File: config.mk
export PLATFORM = asap7
export DESIGN_NAME = avr_hvpp_sequencer_flat
export DESIGN_NICKNAME = d
export VERILOG_FILES = /design/src/rtl/hvpp_pkg.sv /design/src/rtl/avr_hvpp_sequencer_if.sv /design/src/rtl/hvpp_sync2.sv /design/src/rtl/avr_hvpp_sequencer.sv /design/src/flat_wrapper.sv
export SDC_FILE = /design/constraint.sdc
export NUM_CORES = 1
export LEC_CHECK = 0
export CORE_ASPECT_RATIO = 1.5
export CORE_MARGIN = 2.5
export CORE_UTILIZATION = 65
export CORNER = WC
export CTS_CLUSTER_DIAMETER = 40
export CTS_CLUSTER_SIZE = 10
export DETAILED_ROUTE_END_ITERATION = 10
export DONT_BUFFER_PORTS = 1
export PLACE_DENSITY_LB_ADDON = 0.08
export SYNTH_ARGS = -nofsm -noshare
export SYNTH_HDL_FRONTEND = slang
export SYNTH_SLANG_ARGS = --single-unit
File: constraint.sdc
# times in ps, capacitances in fF
create_clock -name clk -period 940 [get_ports clk]
set_clock_uncertainty 10 [all_clocks]
set_input_delay 0 -clock clk [delete_from_list [all_inputs] [get_ports clk]]
set_output_delay 0 -clock clk [all_outputs]
set_load 2 [all_outputs]
File: src/rtl/hvpp_pkg.sv
// rtl/hvpp_pkg.sv - shared op codes, FSM states and control-pin indices for the HVPP sequencer
package hvpp_pkg;

  typedef enum logic [1:0] {
    OP_LOAD  = 2'd0,
    OP_PROG  = 2'd1,
    OP_READ  = 2'd2,
    OP_PAGEL = 2'd3
  } hvpp_op_e;

  typedef enum logic [3:0] {
    S_IDLE,
    S_SETUP,
    S_PULSE,
    S_HOLD,
    S_GUARD,
    S_WAIT_RDY,
    S_TURN,
    S_SETTLE,
    S_RESP
  } hvpp_state_e;

  // Bit positions inside the {bs2,bs1,xa1,xa0} control nibble
  localparam int CTRL_XA0 = 0;
  localparam int CTRL_XA1 = 1;
  localparam int CTRL_BS1 = 2;
  localparam int CTRL_BS2 = 3;

  function automatic int max_int(input int a, input int b);
    return (a > b) ? a : b;
  endfunction

endpackage

File: src/rtl/avr_hvpp_sequencer_if.sv
// rtl/avr_hvpp_sequencer_if.sv - host command/response bundle between register decoder and sequencer
interface avr_hvpp_sequencer_if;
  logic       cmd_valid;
  logic       cmd_ready;
  logic [1:0] cmd_op;
  logic [3:0] cmd_ctrl;
  logic [7:0] cmd_data;
  logic       rsp_valid;
  logic [7:0] rsp_data;
  logic       rsp_err;
  logic       busy;

  modport master (
    output cmd_valid, cmd_op, cmd_ctrl, cmd_data,
    input  cmd_ready, rsp_valid, rsp_data, rsp_err, busy
  );

  modport slave (
    input  cmd_valid, cmd_op, cmd_ctrl, cmd_data,
    output cmd_ready, rsp_valid, rsp_data, rsp_err, busy
  );
endinterface

File: src/rtl/hvpp_sync2.sv
// rtl/hvpp_sync2.sv - two-flop synchroniser for the asynchronous RDY/BSY pin, resets to 0
module hvpp_sync2 (
  input  logic clk,
  input  logic rst_n,
  input  logic d,
  output logic q
);
  logic meta;

  always_ff @(posedge clk or negedge rst_n) begin
    if (!rst_n) begin
      meta <= 1'b0;
      q    <= 1'b0;
    end else begin
      meta <= d;
      q    <= meta;
    end
  end
endmodule

File: src/rtl/avr_hvpp_sequencer.sv
// rtl/avr_hvpp_sequencer.sv - one HVPP primitive (LOAD/PROG/READ/PAGEL) per host command, owns all pin timing
// HVPP_RDY_TIMEOUT_EN: when defined, the RDY wait aborts after TIMEOUT_CYC cycles and reports rsp_err.
module avr_hvpp_sequencer
  import hvpp_pkg::*;
#(
  parameter int SETUP_CYC   = 2,
  parameter int PULSE_CYC   = 4,
  parameter int HOLD_CYC    = 2,
  parameter int GUARD_CYC   = 8,
  parameter int SETTLE_CYC  = 8,
  parameter int TIMEOUT_CYC = 480000,
  parameter int CNT_W       = 20
) (
  input  logic                   clk,
  input  logic                   rst_n,
  avr_hvpp_sequencer_if.slave    bus,
  output logic                   dut_xa0,
  output logic                   dut_xa1,
  output logic                   dut_bs1,
  output logic                   dut_bs2,
  output logic                   dut_xtal,
  output logic                   dut_pagel,
  output logic                   dut_wr_n,
  output logic                   dut_oe_n,
  output logic [7:0]             dut_data_o,
  output logic                   dut_data_oe,
  input  logic [7:0]             dut_data_i,
  input  logic                   dut_rdy
);

  localparam int MAX_CYC = max_int(max_int(max_int(SETUP_CYC, PULSE_CYC), max_int(HOLD_CYC, GUARD_CYC)),
                                   max_int(SETTLE_CYC, TIMEOUT_CYC));

  if (MAX_CYC >= (1 << CNT_W)) begin : g_cnt_w_too_small
    $error("CNT_W cannot hold the longest timed state");
  end

  hvpp_state_e      state;
  hvpp_op_e         op_q;
  hvpp_op_e         cmd_op_e;
  logic [CNT_W-1:0] cnt;
  logic [3:0]       ctrl_q;
  logic             cmd_ready_q;
  logic             busy_q;
  logic             rsp_valid_q;
  logic [7:0]       rsp_data_q;
  logic             rdy_s;
  logic             done;
  logic             resp_go;

  assign cmd_op_e = hvpp_op_e'(bus.cmd_op);
  assign done     = (cnt == '0);

  hvpp_sync2 u_rdy_sync (
    .clk   (clk),
    .rst_n (rst_n),
    .d     (dut_rdy),
    .q     (rdy_s)
  );

`ifdef HVPP_RDY_TIMEOUT_EN
  logic rsp_err_q;
  logic timeout_go;
  assign bus.rsp_err = rsp_err_q;
`else
  assign bus.rsp_err = 1'b0;
`endif

  assign bus.cmd_ready = cmd_ready_q;
  assign bus.busy      = busy_q;
  assign bus.rsp_valid = rsp_valid_q;
  assign bus.rsp_data  = rsp_data_q;

  assign dut_xa0 = ctrl_q[CTRL_XA0];
  assign dut_xa1 = ctrl_q[CTRL_XA1];
  assign dut_bs1 = ctrl_q[CTRL_BS1];
  assign dut_bs2 = ctrl_q[CTRL_BS2];

  // Every path into RESP is decided here so the response side effects live in one place
  always_comb begin
    resp_go = 1'b0;
`ifdef HVPP_RDY_TIMEOUT_EN
    timeout_go = 1'b0;
`endif
    case (state)
      S_HOLD:   resp_go = done && (op_q != OP_PROG);
      S_GUARD:  resp_go = done && rdy_s;
      S_WAIT_RDY: begin
`ifdef HVPP_RDY_TIMEOUT_EN
        timeout_go = done && !rdy_s;
        resp_go    = rdy_s || timeout_go;
`else
        resp_go    = rdy_s;
`endif
      end
      S_SETTLE: resp_go = done;
      default:  resp_go = 1'b0;
    endcase
  end

  always_ff @(posedge clk or negedge rst_n) begin
    if (!rst_n) begin
      state       <= S_IDLE;
      op_q        <= OP_LOAD;
      cnt         <= '0;
      ctrl_q      <= '0;
      cmd_ready_q <= 1'b1;
      busy_q      <= 1'b0;
      rsp_valid_q <= 1'b0;
      rsp_data_q  <= '0;
      dut_xtal    <= 1'b0;
      dut_pagel   <= 1'b0;
      dut_wr_n    <= 1'b1;
      dut_oe_n    <= 1'b1;
      dut_data_o  <= '0;
      dut_data_oe <= 1'b0;
`ifdef HVPP_RDY_TIMEOUT_EN
      rsp_err_q   <= 1'b0;
`endif
    end else begin
      cnt <= cnt - 1'b1;
      case (state)
        S_IDLE: begin
          if (bus.cmd_valid) begin
            op_q        <= cmd_op_e;
            ctrl_q      <= bus.cmd_ctrl;
            cmd_ready_q <= 1'b0;
            busy_q      <= 1'b1;
            if (cmd_op_e == OP_READ) begin
              state <= S_TURN;
            end else begin
              state <= S_SETUP;
              cnt   <= CNT_W'(SETUP_CYC - 1);
            end
            if (cmd_op_e == OP_LOAD) begin
              dut_data_o  <= bus.cmd_data;
              dut_data_oe <= 1'b1;
            end
          end
        end
        S_SETUP: begin
          if (done) begin
            state     <= S_PULSE;
            cnt       <= CNT_W'(PULSE_CYC - 1);
            dut_xtal  <= (op_q == OP_LOAD);
            dut_wr_n  <= (op_q != OP_PROG);
            dut_pagel <= (op_q == OP_PAGEL);
          end
        end
        S_PULSE: begin
          if (done) begin
            state     <= S_HOLD;
            cnt       <= CNT_W'(HOLD_CYC - 1);
            dut_xtal  <= 1'b0;
            dut_wr_n  <= 1'b1;
            dut_pagel <= 1'b0;
          end
        end
        S_HOLD: begin
          if (done && op_q == OP_PROG) begin
            state <= S_GUARD;
            cnt   <= CNT_W'(GUARD_CYC - 1);
          end
        end
        S_GUARD: begin
          if (done) begin
            state <= S_WAIT_RDY;
`ifdef HVPP_RDY_TIMEOUT_EN
            cnt   <= CNT_W'(TIMEOUT_CYC - 1);
`endif
          end
        end
        S_WAIT_RDY: begin
          state <= S_WAIT_RDY;
        end
        // One idle cycle with both sides off the bus before /OE opens the DUT drivers
        S_TURN: begin
          state    <= S_SETTLE;
          cnt      <= CNT_W'(SETTLE_CYC - 1);
          dut_oe_n <= 1'b0;
        end
        S_SETTLE: begin
          if (done) begin
            rsp_data_q <= dut_data_i;
          end
        end
        S_RESP: begin
          state       <= S_IDLE;
          rsp_valid_q <= 1'b0;
          cmd_ready_q <= 1'b1;
          busy_q      <= 1'b0;
`ifdef HVPP_RDY_TIMEOUT_EN
          rsp_err_q   <= 1'b0;
`endif
        end
        default: state <= S_IDLE;
      endcase

      if (resp_go) begin
        state       <= S_RESP;
        rsp_valid_q <= 1'b1;
        ctrl_q      <= '0;
        dut_data_oe <= 1'b0;
        dut_oe_n    <= 1'b1;
`ifdef HVPP_RDY_TIMEOUT_EN
        rsp_err_q   <= timeout_go;
`endif
      end
    end
  end

endmodule

File: src/flat_wrapper.sv
// flat-port wrapper written by rule: the top's interface ports become plain ports
module avr_hvpp_sequencer_flat import hvpp_pkg::*;
#(
  parameter int SETUP_CYC   = 2,
  parameter int PULSE_CYC   = 4,
  parameter int HOLD_CYC    = 2,
  parameter int GUARD_CYC   = 8,
  parameter int SETTLE_CYC  = 8,
  parameter int TIMEOUT_CYC = 480000,
  parameter int CNT_W       = 20
)
  (clk, rst_n, dut_xa0, dut_xa1, dut_bs1, dut_bs2, dut_xtal, dut_pagel, dut_wr_n, dut_oe_n, dut_data_o, dut_data_oe, dut_data_i, dut_rdy, bus_cmd_valid, bus_cmd_op, bus_cmd_ctrl, bus_cmd_data, bus_cmd_ready, bus_rsp_valid, bus_rsp_data, bus_rsp_err, bus_busy);
  avr_hvpp_sequencer_if bus_i ();
  input  logic clk;
  input  logic rst_n;
  output logic dut_xa0;
  output logic dut_xa1;
  output logic dut_bs1;
  output logic dut_bs2;
  output logic dut_xtal;
  output logic dut_pagel;
  output logic dut_wr_n;
  output logic dut_oe_n;
  output logic [7:0] dut_data_o;
  output logic dut_data_oe;
  input  logic [7:0] dut_data_i;
  input  logic dut_rdy;
  input wire logic [$bits(bus_i.cmd_valid)-1:0] bus_cmd_valid;
  input wire logic [$bits(bus_i.cmd_op)-1:0] bus_cmd_op;
  input wire logic [$bits(bus_i.cmd_ctrl)-1:0] bus_cmd_ctrl;
  input wire logic [$bits(bus_i.cmd_data)-1:0] bus_cmd_data;
  output wire logic [$bits(bus_i.cmd_ready)-1:0] bus_cmd_ready;
  output wire logic [$bits(bus_i.rsp_valid)-1:0] bus_rsp_valid;
  output wire logic [$bits(bus_i.rsp_data)-1:0] bus_rsp_data;
  output wire logic [$bits(bus_i.rsp_err)-1:0] bus_rsp_err;
  output wire logic [$bits(bus_i.busy)-1:0] bus_busy;
  assign bus_i.cmd_valid = bus_cmd_valid;
  assign bus_i.cmd_op = bus_cmd_op;
  assign bus_i.cmd_ctrl = bus_cmd_ctrl;
  assign bus_i.cmd_data = bus_cmd_data;
  assign bus_cmd_ready = bus_i.cmd_ready;
  assign bus_rsp_valid = bus_i.rsp_valid;
  assign bus_rsp_data = bus_i.rsp_data;
  assign bus_rsp_err = bus_i.rsp_err;
  assign bus_busy = bus_i.busy;
  avr_hvpp_sequencer #(.SETUP_CYC(SETUP_CYC), .PULSE_CYC(PULSE_CYC), .HOLD_CYC(HOLD_CYC), .GUARD_CYC(GUARD_CYC), .SETTLE_CYC(SETTLE_CYC), .TIMEOUT_CYC(TIMEOUT_CYC), .CNT_W(CNT_W)) u_core (.clk(clk), .rst_n(rst_n), .bus(bus_i), .dut_xa0(dut_xa0), .dut_xa1(dut_xa1), .dut_bs1(dut_bs1), .dut_bs2(dut_bs2), .dut_xtal(dut_xtal), .dut_pagel(dut_pagel), .dut_wr_n(dut_wr_n), .dut_oe_n(dut_oe_n), .dut_data_o(dut_data_o), .dut_data_oe(dut_data_oe), .dut_data_i(dut_data_i), .dut_rdy(dut_rdy));
endmodule
File: asap7_excerpts/config.mk
# Some lines of asap7/config.mk
# A value set with ?= is a default, which the design's own settings replace.
export DONT_USE_CELLS          = *x1p*_ASAP7* *xp*_ASAP7*
export DONT_USE_CELLS          += SDF* ICG*
export IO_PLACER_H             ?= M4
export IO_PLACER_V             ?= M5
export MIN_ROUTING_LAYER       ?= M2
export MIN_CLK_ROUTING_LAYER   ?= M4
export MAX_ROUTING_LAYER       ?= M7
File: asap7_excerpts/tech.lef
# Some lines of asap7/lef/asap7_tech_1x_201209.lef
LAYER M2
  TYPE ROUTING ;
  DIRECTION HORIZONTAL ;
  WIDTH 0.018 ;
  PITCH 0.045 0.036 ;
END M2
LAYER M3
  TYPE ROUTING ;
  DIRECTION VERTICAL ;
  PITCH 0.036 ;
  WIDTH 0.018 ;
END M3
LAYER M4
  TYPE ROUTING ;
  DIRECTION HORIZONTAL ;
  PITCH 0.048 ;
  WIDTH 0.024 ;
END M4
LAYER M5
  TYPE ROUTING ;
  DIRECTION VERTICAL ;
  PITCH 0.048 ;
  WIDTH 0.024 ;
END M5
LAYER M6
  TYPE ROUTING ;
  DIRECTION HORIZONTAL ;
  PITCH 0.064 ;
  WIDTH 0.032 ;
END M6
LAYER M7
  TYPE ROUTING ;
  DIRECTION VERTICAL ;
  PITCH 0.064 ;
  WIDTH 0.032 ;
  TYPE ROUTING ;
  DIRECTION VERTICAL ;
END M7
# Some lines of asap7/lef/asap7sc7p5t_28_R_1x_220121a.lef
SITE asap7sc7p5t
  CLASS CORE ;
  SIZE 0.054 BY 0.270 ;
END asap7sc7p5t
File: asap7_excerpts/setRC.tcl
# Some lines of asap7/setRC.tcl
# Resistance in kohm and capacitance in fF, per um of wire. Final timing uses extracted values instead.
set_layer_rc -layer M2 -resistance 4.62311E-02 -capacitance 1.84542E-01
set_layer_rc -layer M3 -resistance 3.63251E-02 -capacitance 1.53955E-01
set_layer_rc -layer M4 -resistance 2.03083E-02 -capacitance 1.89434E-01
set_layer_rc -layer M5 -resistance 1.93005E-02 -capacitance 1.71593E-01
set_layer_rc -layer M6 -resistance 1.18619E-02 -capacitance 1.76146E-01
set_layer_rc -layer M7 -resistance 1.25311E-02 -capacitance 1.47030E-01
set_wire_rc -signal -resistance 3.23151E-02 -capacitance 1.73323E-01
set_wire_rc -clock -resistance 5.13971E-02 -capacitance 1.44549E-01
File: asap7_excerpts/cells.lib
/* Excerpt of the cell library that the flow read, with its values unchanged. Cells: for some kinds
   of gate, the type with the most instances after synthesis (run 1). It also covers part of the
   worst setup path after layout (run 1). Some of that path's arcs have their delay table, in full.
   Units and nominal conditions, the same in each file, are given once. Other cells, attributes and
   tables are omitted. */
/* asap7/lib/NLDM/asap7sc7p5t_INVBUF_RVT_SS_nldm_220122.lib.gz */
library (asap7sc7p5t_INVBUF_RVT_SS_nldm_211120) {
  delay_model : table_lookup;
  capacitive_load_unit (1,ff);
  leakage_power_unit : "1pW";
  time_unit : "1ps";
  voltage_unit : "1V";
  input_threshold_pct_fall : 50;
  input_threshold_pct_rise : 50;
  nom_temperature : 100;
  nom_voltage : 0.63;
  output_threshold_pct_fall : 50;
  output_threshold_pct_rise : 50;
  slew_lower_threshold_pct_fall : 10;
  slew_lower_threshold_pct_rise : 10;
  slew_upper_threshold_pct_fall : 90;
  slew_upper_threshold_pct_rise : 90;
  operating_conditions (PVT_0P63V_100C) {
    process : 1;
    temperature : 100;
    voltage : 0.63;
  }
  cell (INVx1_ASAP7_75t_R) {
    area : 0.04374;
    leakage_power () {
      value : 707.158;
    }
    pin (Y) {
      direction : output;
      function : "!A";
    }
    pin (A) {
      direction : input;
      capacitance : 0.578766;
    }
  }
}
/* asap7/lib/NLDM/asap7sc7p5t_OA_RVT_SS_nldm_211120.lib.gz */
library (asap7sc7p5t_OA_RVT_SS_nldm_211120) {
  cell (OA21x2_ASAP7_75t_R) {
    area : 0.10206;
    leakage_power () {
      value : 2495.68;
    }
    pin (Y) {
      direction : output;
      function : "(A1 * B) + (A2 * B)";
    }
    pin (A1) {
      direction : input;
      capacitance : 0.513005;
    }
    pin (A2) {
      direction : input;
      capacitance : 0.542924;
    }
    pin (B) {
      direction : input;
      capacitance : 0.531608;
    }
  }
}
/* asap7/lib/NLDM/asap7sc7p5t_SEQ_RVT_SS_nldm_220123.lib */
library (asap7sc7p5t_SEQ_RVT_SS_nldm_220123) {
  lu_table_template (delay_template_7x7) {
    variable_1 : input_net_transition;
    variable_2 : total_output_net_capacitance;
  }
  cell (DFFASRHQNx1_ASAP7_75t_R) {
    area : 0.37908;
    leakage_power () {
      value : 4004.39;
    }
    pin (QN) {
      direction : output;
      function : "IQN";
      timing () {
        related_pin : "CLK";
        timing_sense : non_unate;
        timing_type : rising_edge;
        cell_rise (delay_template_7x7) {
          index_1 ("5, 10, 20, 40, 80, 160, 320");
          index_2 ("0.72, 1.44, 2.88, 5.76, 11.52, 23.04, 46.08");
          values ( \
            "75.4111, 83.5419, 97.0244, 119.339, 158.132, 232.379, 380.235", \
            "77.2531, 85.3986, 98.8772, 121.191, 159.987, 234.236, 382.081", \
            "80.9714, 89.1247, 102.605, 124.919, 163.711, 237.961, 385.814", \
            "87.9139, 96.0466, 109.524, 131.846, 170.7, 245.036, 392.446", \
            "98.813, 106.946, 120.426, 142.748, 181.592, 255.913, 403.476", \
            "114.235, 122.371, 135.837, 158.144, 196.988, 271.286, 418.959", \
            "135.732, 143.872, 157.338, 179.663, 218.5, 292.651, 440.443" \
          );
        }
      }
    }
    pin (CLK) {
      direction : input;
      capacitance : 0.433982;
    }
    pin (D) {
      direction : input;
      capacitance : 0.527811;
    }
    pin (RESETN) {
      direction : input;
      capacitance : 0.704025;
    }
    pin (SETN) {
      direction : input;
      capacitance : 1.02641;
    }
    ff (IQN,IQNN) {
      clear : "!SETN";
      clocked_on : "CLK";
      next_state : "!D";
      preset : "!RESETN";
    }
  }
}
/* asap7/lib/NLDM/asap7sc7p5t_SIMPLE_RVT_SS_nldm_211120.lib.gz */
library (asap7sc7p5t_SIMPLE_RVT_SS_nldm_211120) {
  lu_table_template (delay_template_7x7_x1) {
    variable_1 : input_net_transition;
    variable_2 : total_output_net_capacitance;
  }
  cell (AND2x2_ASAP7_75t_R) {
    area : 0.08748;
    leakage_power () {
      value : 2258.46;
    }
    pin (Y) {
      direction : output;
      function : "(A * B)";
    }
    pin (A) {
      direction : input;
      capacitance : 0.447496;
    }
    pin (B) {
      direction : input;
      capacitance : 0.490388;
    }
  }
  cell (NAND2x1_ASAP7_75t_R) {
    area : 0.08748;
    pin (Y) {
      direction : output;
      function : "(!A) + (!B)";
      timing () {
        related_pin : "B";
        timing_sense : negative_unate;
        timing_type : combinational;
        cell_rise (delay_template_7x7_x1) {
          index_1 ("5, 10, 20, 40, 80, 160, 320");
          index_2 ("0.72, 1.44, 2.88, 5.76, 11.52, 23.04, 46.08");
          values ( \
            "12.3744, 17.2705, 26.6898, 45.2205, 82.0822, 155.694, 302.851", \
            "13.9611, 18.9133, 28.3629, 46.9443, 83.8282, 157.491, 304.64", \
            "17.548, 22.3197, 31.8669, 50.5575, 87.4359, 161.049, 308.168", \
            "23.1055, 29.3877, 39.2225, 57.8283, 94.6082, 168.332, 315.63", \
            "30.7731, 39.3122, 52.6255, 72.7843, 109.539, 182.741, 330.503", \
            "41.2719, 53.0757, 71.5333, 99.1841, 140.36, 213.306, 360.3", \
            "56.4957, 71.9807, 96.7436, 134.789, 192.036, 275.345, 422.132" \
          );
        }
      }
    }
    pin (A) {
      direction : input;
      capacitance : 0.924899;
    }
    pin (B) {
      direction : input;
      capacitance : 0.924444;
    }
  }
  cell (OR3x1_ASAP7_75t_R) {
    area : 0.08748;
    pin (Y) {
      direction : output;
      function : "(A) + (B) + (C)";
      timing () {
        related_pin : "C";
        timing_sense : positive_unate;
        timing_type : combinational;
        cell_fall (delay_template_7x7_x1) {
          index_1 ("5, 10, 20, 40, 80, 160, 320");
          index_2 ("0.72, 1.44, 2.88, 5.76, 11.52, 23.04, 46.08");
          values ( \
            "43.1336, 48.6578, 57.6897, 73.1781, 101.795, 157.706, 269.092", \
            "44.2832, 49.8127, 58.8612, 74.3498, 102.966, 158.86, 270.26", \
            "46.2898, 51.8108, 60.8392, 76.32, 104.954, 160.882, 272.265", \
            "49.9615, 55.4759, 64.4735, 79.9924, 108.598, 164.506, 275.89", \
            "55.8616, 61.5917, 70.8082, 86.4769, 115.17, 171.063, 282.463", \
            "63.9555, 70.0792, 79.7669, 95.8531, 124.937, 181.136, 292.48", \
            "75.9836, 82.5547, 92.858, 109.67, 139.301, 195.703, 307.468" \
          );
        }
      }
    }
    pin (A) {
      direction : input;
      capacitance : 0.549179;
    }
    pin (B) {
      direction : input;
      capacitance : 0.510903;
    }
    pin (C) {
      direction : input;
      capacitance : 0.511424;
    }
  }
}
# --- Cells and area after synthesis (run 1), for the excerpt's cell types ---
synth_cells_by_type:
  columns: ["cell_type", "n", "area_um2"]
  rows:
  - ["DFFASRHQNx1", 56, 21.228]
  - ["INVx1", 44, 1.925]
  - ["OA21x2", 23, 2.347]
  - ["AND2x2", 22, 1.925]
  - ["NAND2x1", 17, 1.487]
  - ["OR3x1", 7, 0.612]
  - ["other types (29)", 118, 12.816]
  - ["total", 287, 42.340]

# --- Worst setup path after layout (run 1), arc by arc ---
# Loads are pin plus wire capacitance. Wire resistance can move a delay away from a plain table lookup.
layout_path_start:
  path_type: "register to register"
  launch_clock_arrival_ps: 90.3
layout_arcs:
  columns: ["cell_type", "arc", "edges", "wire_delay_in_ps", "input_slew_ps", "fanout", "load_cap_fF", "arc_delay_ps", "t_out_ps"]
  rows:
  - ["DFFASRHQNx1", "CLK to QN", "rise to rise", 0.0, 77.1, 9, 6.69, 147.8, 238.1]
  - ["AND4x1", "B to Y", "rise to rise", 1.1, 116.8, 12, 9.74, 126.7, 365.8]
  - ["NAND2x1", "B to Y", "rise to fall", 1.0, 155.1, 7, 4.55, 65.0, 431.9]
  - ["OR3x1", "C to Y", "fall to fall", 0.4, 82.6, 17, 15.50, 133.0, 565.2]
  - ["NAND2x1", "B to Y", "fall to rise", 4.0, 174.4, 1, 1.11, 49.1, 618.4]
  - ["OA21x2", "B to Y", "rise to rise", 0.2, 57.2, 1, 0.90, 41.5, 660.1]
  - ["BUFx2", "A to Y", "rise to rise", 0.1, 23.0, 1, 0.70, 28.2, 688.3]
  - ["BUFx2", "A to Y", "rise to rise", 0.1, 11.6, 1, 0.99, 25.2, 713.6]
layout_path_end:
  arrival_time_ps: 713.7
  t_required_ps: 995.3
  setup_slack_ps: 281.6

==> results of run 1 <==
[kinds of logic (layout without fill, tap and decap cells)]
kind of cell	Yosys count	after routing
AOI/OAI and AO/OA	70	70
buffers and inverters	61	164
DFF	56	56
xor gates and xnor gates	8	8
and+or+nand+nor	90	90
other	2	57
[report_power, final]
| part | switching (W) | leakage [nW] | internal, W |
|---|---|---|---|
| Clock | 0.0000168 | 10.4 | 0.00000831 |
| Combinational | 0.0000712 | 403 | 0.0000734 |
| Sequential | 0.0000170 | 125 | 0.0000753 |
| Total | 0.000105 | 538 | 0.000157 |
[synth_stat cells, drive strengths merged]
library cell / number / area, sq um
AND5: 3 / 0.5249
TIELO: 1 / 0.04374
OA21: 23 / 2.347
OR4: 2 / 0.2041
AO21: 22 / 1.939
DFFASRHQN: 56 / 21.23
AOI22: 1 / 0.1458
AND4: 5 / 0.5103
OR2: 3 / 0.2624
AOI21: 7 / 0.8165
AO221: 1 / 0.1458
OR3: 7 / 0.6124
NOR3: 1 / 0.1604
OAI22: 2 / 0.2916
OA211: 7 / 0.8165
NAND2: 17 / 1.487
AOI211: 2 / 0.3499
OAI21: 2 / 0.2333
XNOR2: 8 / 1.283
BUF: 16 / 1.677
AND2: 24 / 2.216
NOR2: 9 / 0.7873
INV: 45 / 1.983
AND3: 19 / 1.677
AO32: 1 / 0.1166
TIEHI: 1 / 0.04374
AOI221: 1 / 0.2041
AO31: 1 / 0.2333
[through the flow]
stage               std cells  worst slack, ps  area (sq um)
floorplan                 342            433.8         44.75
global placement          396            365.1         45.11
detailed placement        396            363.9         45.11
CTS                       504            311.2         53.33
global route              515            268.9         54.14
finish                    515            281.6         54.14
[cell usage in the layout (no fill, tap or decap), types with 9 or more instances in the layout]
cell / count
BUFx2: 115
NOR2x1: 9
OA21x2: 23
NAND2x1: 17
INVx1: 44
AO21x1: 21
DFFASRHQNx1: 56
AND2x2: 22
TIEHIx1: 56
AND3x1: 18
[routing by layer]
layer	global-route usage, %	up-vias	part of all wire (%)
M6	0	0	0
M2	12.67	1741	28
M3	15.66	287	57
M4	2.192	49	11
M1	-	1194	-
M5	2.186	0	4.1
M7	0	-	0
[worst max path at each step]
stage          slack, ps                                to                         from  cells past startpoint
4_1_cts              311  u_core.dut_data_o[5]$_DFFE_PN0P_  u_core.state[1]$_DFFE_PN0P_                      7
3_3_place_gp         365       u_core.dut_oe_n$_DFFE_PN1P_      u_core.cnt[0]$_DFF_PN0_                      7
3_5_place_dp         364       u_core.dut_oe_n$_DFFE_PN1P_      u_core.cnt[0]$_DFF_PN0_                      7
5_1_grt              269  u_core.dut_data_o[5]$_DFFE_PN0P_  u_core.state[1]$_DFFE_PN0P_                      7
6_report             282  u_core.dut_data_o[5]$_DFFE_PN0P_  u_core.state[1]$_DFFE_PN0P_                      7
2_1_floorplan        434       u_core.state[2]$_DFFE_PN0P_      u_core.cnt[0]$_DFF_PN0_                      8
[registers in the layout, indices dropped and copies added (netlist names), 2 cells and up]
register	cells
u_core.bus.rsp_data	8
u_core.cnt	20
u_core.ctrl_q	4
u_core.dut_data_o	8
u_core.op_q	2
u_core.state	4
[cell type report]
cell class                      instances  area, sq um  area share (%)
Multi-Input combinational cell        168        17.36           32.08
Sequential cell                        56        21.23           39.21
Timing Repair Buffer                  112        8.369           15.46
Tie cell                               57        2.493           4.605
Clock inverter                          1      0.08748          0.1616
Tap cell                               70        2.041           3.771
Clock buffer                            6       0.5686           1.050
Inverter                               45        1.983           3.663
[critical path: cells and delay by family (launching register included)]
family	cells	cell delay, ps
simple gates	4	374
buf+inv	2	53
flops	1	148
compound gates	1	42
[timing repair]
| item | 4_1_cts | 5_1_grt |
|---|---|---|
| hold endpoints to repair | 88 | 9 |
| setup buffers | 0 | 0 |
| hold buffers | 101 | 11 |
==> results.md, run 1 <==
- Worst-path clk slew: 77 ps
- Site Rows: 35
- Total number of vias: 3,271
- Count of port buffers added during placement: 0
- CTS root buffer: BUFx2
- Number of setup violations in the final report: 0
- Maximum clock insertion buffer count: 2
- Top-Level Pins: 55
- M2 wire length: approximately 290 um
- Number of max-cap violations: 0
- Share of final-layout standard cells stronger than drive strength 1: 42.47%
- Flops & latches, synth: 56
- Classification of the worst setup path: flip-flop to flip-flop
- Global-route wire length before repair: 1.539 mm
- H-tree level count: 2
- Number of DRC violations after detailed-routing iteration 0: 75
- Number of inserted diodes: 0
- M4 layer wire length in the routed design: 110 um
- Critical path data required time: 995 ps
- Part of the cycle the worst path needs: 70.04%
- Post-synthesis share of cell area spent on and, or, nand and nor gates: 19.94%
- Via count of the first global-routing pass: roughly 3,000
- Worst r2r src: u_core.state[1]$_DFFE_PN0P_
- Endpoint of the most critical register-to-register path: u_core.dut_data_o[5]$_DFFE_PN0P_
- CP Launch Type: flip-flop
- Final hold slack: about 6.5 ps
- Layout-stage area growth over the synthesis result: 27.86%
- Worst-Skew Late Latency: 90 ps
- Cell area after synthesis: 42.34 sq um
- Final Wtd Congestion: between 0.5 and 0.6
- Starting density of the core: 68.57%
- CP Cell Sequence: AND4x1, NAND2x1, OR3x1, NAND2x1, OA21x2, BUFx2, BUFx2
- Die Y: ~15 um
- Final hold violation count: 0
- Synthesized-area fraction occupied by ao, oa, aoi and oai cells: 18.04%
- Achievable frequency: 1.519 GHz
- Tmin final: 658.4 ps
- Hold_sp: bus_cmd_valid
- TritonCTS clock tree: done
- Total negative setup slack: 0 ps
- Worst ir drop on vdd: 1620 uV
- Die area: about 170 sq um
- Syn_area_per_cell: roughly 0.15 sq um
- Share of the yosys chip area belonging to registers: between 50 and 60%
- Overall die width: approximately 12 um
- Hold path depth: 5
- Final Max Slew Viols: 0
- Total routing resource utilization after global routing: 6.805%
- Rel. slew slack: 25.89%
- # nets final: 471
- Fill cell total of the finished layout: 243
- CP Max Fanout: 17
- Static Leak: 538.0 nW
- CP max stage delay: 148 ps
- Count of TritonRoute iterations in the first routing pass: 4
- Total global routing overflow: 0
- Per-cell routed wire length: 1.977 um
- Total clock buffers created by CTS: 5
- Syn Inst Count: 287
- Detail Route M3 WL: 578 um
- Number of antenna-violating nets in the routed design: 0
- Max stage delay cell, worst path: DFFASRHQNx1
- Nature of the critical path endpoint: flip-flop
- Number of DRC violations after detailed routing: 0
- Hold Path Sink: u_core.bus.cmd_ready$_DFFE_PN1P_
- Hold Crit Class: primary input to flip-flop
- Distinct cell type count of the synthesized netlist: 35
- Largest net degree at the start of global routing: 57
- Final Routed Wirelength: 1.018 mm
- Slew at the pin closest to its max-slew limit: 237.2 ps
- Power consumption: 0.0002625 W
- Post-detailed-route via-to-cell ratio: about 6.4
- Post-synthesis xor/xnor area fraction: 3.030%
- Crit path arrival time: 714 ps
- Number of clock sinks: between 50 and 60
- Adder and majority gate portion of the synthesized area: 0%
- Core Box Area: 61.75 sq um
- Register-to-register setup slack: 282 ps
- Pwr per Cell Area: 4849 nW/um^2
- RSZ-0062 raised after global routing: false
- Combinational family with the most area after synthesis: simple AND/OR/NAND/NOR gates
- Utilization of the core after routing: 87.67%
- R2R cell count: 7
- Hpwl dp: slightly below 600 um
- Result of the run: finished clean
- YS warnings: 1
(Power assumes the default switching activity.)
==> run 2: changes to the inputs <==
Settings changed: ABC_AREA from default to 1, CORE_UTILIZATION 65 to 63.
Clock period 940 ps to 640 ps, I/O delays scaled along.
==> run 2 against run 1 <==
Net effect:
- first-iteration DRC count is 44% higher
- clock power rose by 43%
- via count is 7.6% higher
- total power shrank 39%
- count of clock-buffer cells in the layout shrank 1
- die area rose by 4.3%
- critical endpoint is now u_core.dut_data_o[7]$_DFFE_PN0P_
- design area is 7.1% higher
- global-route usage increased by 0.21 points
==> results.md, run 2 <==
- Rel. slew slack: 59.96% (was 25.89%)
- Site Rows: 37 (was 35)
- Number of DRC violations after detailed-routing iteration 0: 108 (was 75)
- Final Max Slew Viols: 0 (unchanged)
- Die Y: 15.23 um (was 14.88 um)
- Number of antenna-violating nets in the routed design: 0 (unchanged)
- Worst-path clk slew: 82 ps (was 77 ps)
- Top-Level Pins: 55 (unchanged)
- Hold_sp: dut_rdy (was bus_cmd_valid)
- CTS root buffer: BUFx2 (unchanged)
- Slew at the pin closest to its max-slew limit: 128.1 ps (was 237.2 ps)
- Starting density of the core: 65.17% (was 68.57%)
- Endpoint of the most critical register-to-register path: u_core.dut_data_o[7]$_DFFE_PN0P_ (was u_core.dut_data_o[5]$_DFFE_PN0P_)
- Via count of the first global-routing pass: 3,103 (was 2,943)
- Post-CTS Repair Setup Buffers: 0 (unchanged)
- # nets final: 518 (was 471)
- Top cells by count, synth: INVx1 (57), DFFASRHQNx1 (56), NOR2x1 (42) (was DFFASRHQNx1 (56), INVx1 (44), OA21x2 (23))
- Syn Inst Count: 306 (was 287)
- Tmin final: 567.4 ps (was 658.4 ps)
- Most common cell after layout, fill and taps aside: BUFx2 (unchanged)
- Area of all placed cells without fillers: 57.97 sq um (was 54.14 sq um)
- Global-route wire length before repair: 1.594 mm (was 1.539 mm)
- Syn_area_per_cell: 0.1436 sq um (was 0.1475 sq um)
- Max reg flops: 20 (unchanged)
- YS warnings: 1 (unchanged)
- Hold Path Sink: u_core.u_rdy_sync.meta$_DFF_PN0_ (was u_core.bus.cmd_ready$_DFFE_PN1P_)
- Overall die width: 11.82 um (was 11.59 um)
- CP Max Fanout: 17 (unchanged)
- Share of the yosys chip area belonging to registers: 48.31% (was 50.14%)
- Static Leak: 618.2 nW (was 538.0 nW)
- Number of DRC violations after detailed routing: 0 (unchanged)
- Count of port buffers added during placement: 0 (unchanged)
- Count of TritonRoute iterations in the first routing pass: 4 (unchanged)
- CTS hold repair buffers: 103 (was 101)
- Total routing resource utilization after global routing: 7.019% (was 6.805%)
- Post-detailed-route via-to-cell ratio: 6.206 (was 6.351)
- Classification of the worst setup path: flip-flop to flip-flop (unchanged)
- Part of the cycle the worst path needs: 88.65% (was 70.04%)
- Final setup slack of the worst path: 72.62 ps (was 281.6 ps)
- Hpwl dp: 628.2 um (was 593.8 um)
- Synth top area cells: DFFASRHQNx1 (48%), NOR2x1 (8.4%), AO21x1 (7.2%) (was DFFASRHQNx1 (50%), OA21x2 (5.5%), AND2x2 (4.5%))
- Fill cell total of the finished layout: 239 (was 243)
- Distinct cell type count of the synthesized netlist: 29 (was 35)
- Storage element area: 21.23 sq um (unchanged)
- Layout-stage area growth over the synthesis result: 31.92% (was 27.86%)
- Worst ir drop on vdd: 1091 uV (was 1620 uV)
- Predominant post-synthesis flop cell: DFFASRHQNx1 (unchanged)
- Hold path depth: 6 (was 5)
- R2R cell count: 10 (was 7)
- Nature of the critical path endpoint: flip-flop (unchanged)
- Top-area cell type share of the netlist area: 48.31% (was 50.14%)
- Multi-input gate area: 19.29 sq um (was 17.36 sq um)
- Highest-count cells in the layout ignoring fill and taps: BUFx2 (131), INVx1 (57), DFFASRHQNx1 (56), TIEHIx1 (56), NOR2x1 (42) (was BUFx2 (115), DFFASRHQNx1 (56), TIEHIx1 (56))
- TritonCTS clock tree: done (unchanged)
- Final hold violation count: 0 (unchanged)
- Total global routing overflow: 0 (unchanged)
- RSZ-0062 raised after global routing: false (unchanged)
- Number of clock sinks: 56 (unchanged)
- Critical path data required time: 709 ps (was 995 ps)
- Number of inserted diodes: 0 (unchanged)
- Worst-Skew Late Latency: 95 ps (was 90 ps)
- Register-to-register setup slack: 73 ps (was 282 ps)
- Total cell area at the placement stage: 47.79 sq um (was 45.11 sq um)
- Pwr per Cell Area: 2767 nW/um^2 (was 4849 nW/um^2)
- Hold Crit Class: primary input to flip-flop (unchanged)
- Cell area after synthesis: 43.94 sq um (was 42.34 sq um)
- Worst r2r src: u_core.state[2]$_DFFE_PN0P_ (was u_core.state[1]$_DFFE_PN0P_)
- Total negative setup slack: 0 ps (unchanged)
- Minimum setup slack after placement: 123.8 ps (was 363.9 ps)
- Share of final-layout standard cells stronger than drive strength 1: 36.92% (was 42.47%)
- Total clock buffers created by CTS: 5 (unchanged)
- CP Launch Type: flip-flop (unchanged)
- Maximum clock insertion buffer count: 2 (unchanged)
- Final Wtd Congestion: 0.5409 (was 0.5240)
- Number of max-cap violations: 0 (unchanged)
- Result of the run: finished clean (unchanged)
- Post-synthesis cell type with the largest combined area: DFFASRHQNx1 (unchanged)
- Crit path arrival time: 637 ps (was 714 ps)
- Number of setup violations in the final report: 0 (unchanged)
- Largest net degree at the start of global routing: 57 (unchanged)
- Reg with most FFs: u_core.cnt (unchanged)
- Most repeated cell in the gate-level netlist after synthesis: INVx1 (was DFFASRHQNx1)
- Total number of vias: 3,519 (was 3,271)
- Die area: 180.0 sq um (was 172.5 sq um)
- Achievable frequency: 1.762 GHz (was 1.519 GHz)
- Share of flip-flops with an asynchronous set or reset after synthesis: 100.0% (unchanged)
- Per-cell routed wire length: 2.023 um (was 1.977 um)
- Flops & latches, synth: 56 (unchanged)
- Core Box Area: 67.43 sq um (was 61.75 sq um)
- H-tree level count: 2 (unchanged)
- Final Routed Wirelength: 1.147 mm (was 1.018 mm)
run 2: changes by cell type after synthesis, moves of 6 or more:
cell | before | now
NOR2x1 | 9 | 42
OA21x2 | 23 | 2
AND3x1 | 18 | 3
AO21x1 | 21 | 36
INVx1 | 44 | 57
OAI21x1 | 2 | 14
AND2x2 | 22 | 12
NAND2x1 | 17 | 26
NAND2x2 | 0 | 8
NOR2x2 | 0 | 8
XNOR2x2 | 8 | 1
BUFx6f | 6 | 0
OA211x2 | 7 | 1
OA22x2 | 0 | 6
run 2: where the power goes:
part	switching (W)	internal, W	leakage (nW)
Clock	0.0000273	0.00000874	9.31
Sequential	0.00000902	0.0000722	132
Combinational	0.0000200	0.0000225	477
run 2: worst max-delay path, stage by stage (launching register included):
cell and delay, ps:
DFFASRHQNx1 145, NAND2x2 53, INVx2 33, NAND2x2 33, NOR2x2 43, NAND2x1 47
NOR2x2 62, NOR2x1 33, AO21x1 33, BUFx2 29, BUFx2 26
run 2: area by class of cell:
class                   instances  area share, %
clock buffers                   5         0.6288
repair buffers                128          16.45
flip-flops and latches         56          36.62
multi-input cells             185          33.27
clock inverters                 3         0.4779
tie cells                      57          4.301
inverters                      59          4.527
well taps                      74          3.722
run 2: worst max-delay path by stage:
stage | slack, ps | from | to | cells past startpoint
2_1_floorplan | 175 | u_core.state[3]$_DFFE_PN0P_ | u_core.cnt[7]$_DFF_PN0_ | 9
3_3_place_gp | 135 | u_core.state[3]$_DFFE_PN0P_ | u_core.cnt[7]$_DFF_PN0_ | 8
3_5_place_dp | 124 | u_core.state[3]$_DFFE_PN0P_ | u_core.cnt[18]$_DFF_PN0_ | 8
4_1_cts | 107 | u_core.cnt[5]$_DFF_PN0_ | u_core.bus.rsp_data[6]$_DFFE_PN0P_ | 10
5_1_grt | 57 | u_core.state[2]$_DFFE_PN0P_ | u_core.dut_data_o[7]$_DFFE_PN0P_ | 10
6_report | 73 | u_core.state[2]$_DFFE_PN0P_ | u_core.dut_data_o[7]$_DFFE_PN0P_ | 10
run 2: routing by layer:
layer	up-vias	wire, um	GRT usage (%)
M1	1261	-	-
M2	1840	288	11.69
M3	357	640	16.95
M4	61	153	2.925
M5	0	65	2.164
M6	0	0	0
M7	-	0	0
run 2: cell families after synthesis:
kind of cell | share of synthesized area, %
AOI/OAI and AO/OA | 17.49
xor gates and xnor gates | 1.825
buffers and inverters | 7.598
DFF | 48.31
other | 0.1991
and+or+nand+nor | 24.59
run 2: per-stage QoR:
stage               total power (W)  utilization, %  hold slack (ps)  instances
floorplan                 0.0001116               -           -52.84        361
global placement          0.0001142           70.88           -41.15        431
detailed placement        0.0001148           70.88           -41.54        431
CTS                       0.0001567           83.26           -70.06        542
global route              0.0001651           85.97            3.266        567
finish                    0.0001604           85.97            9.478        567
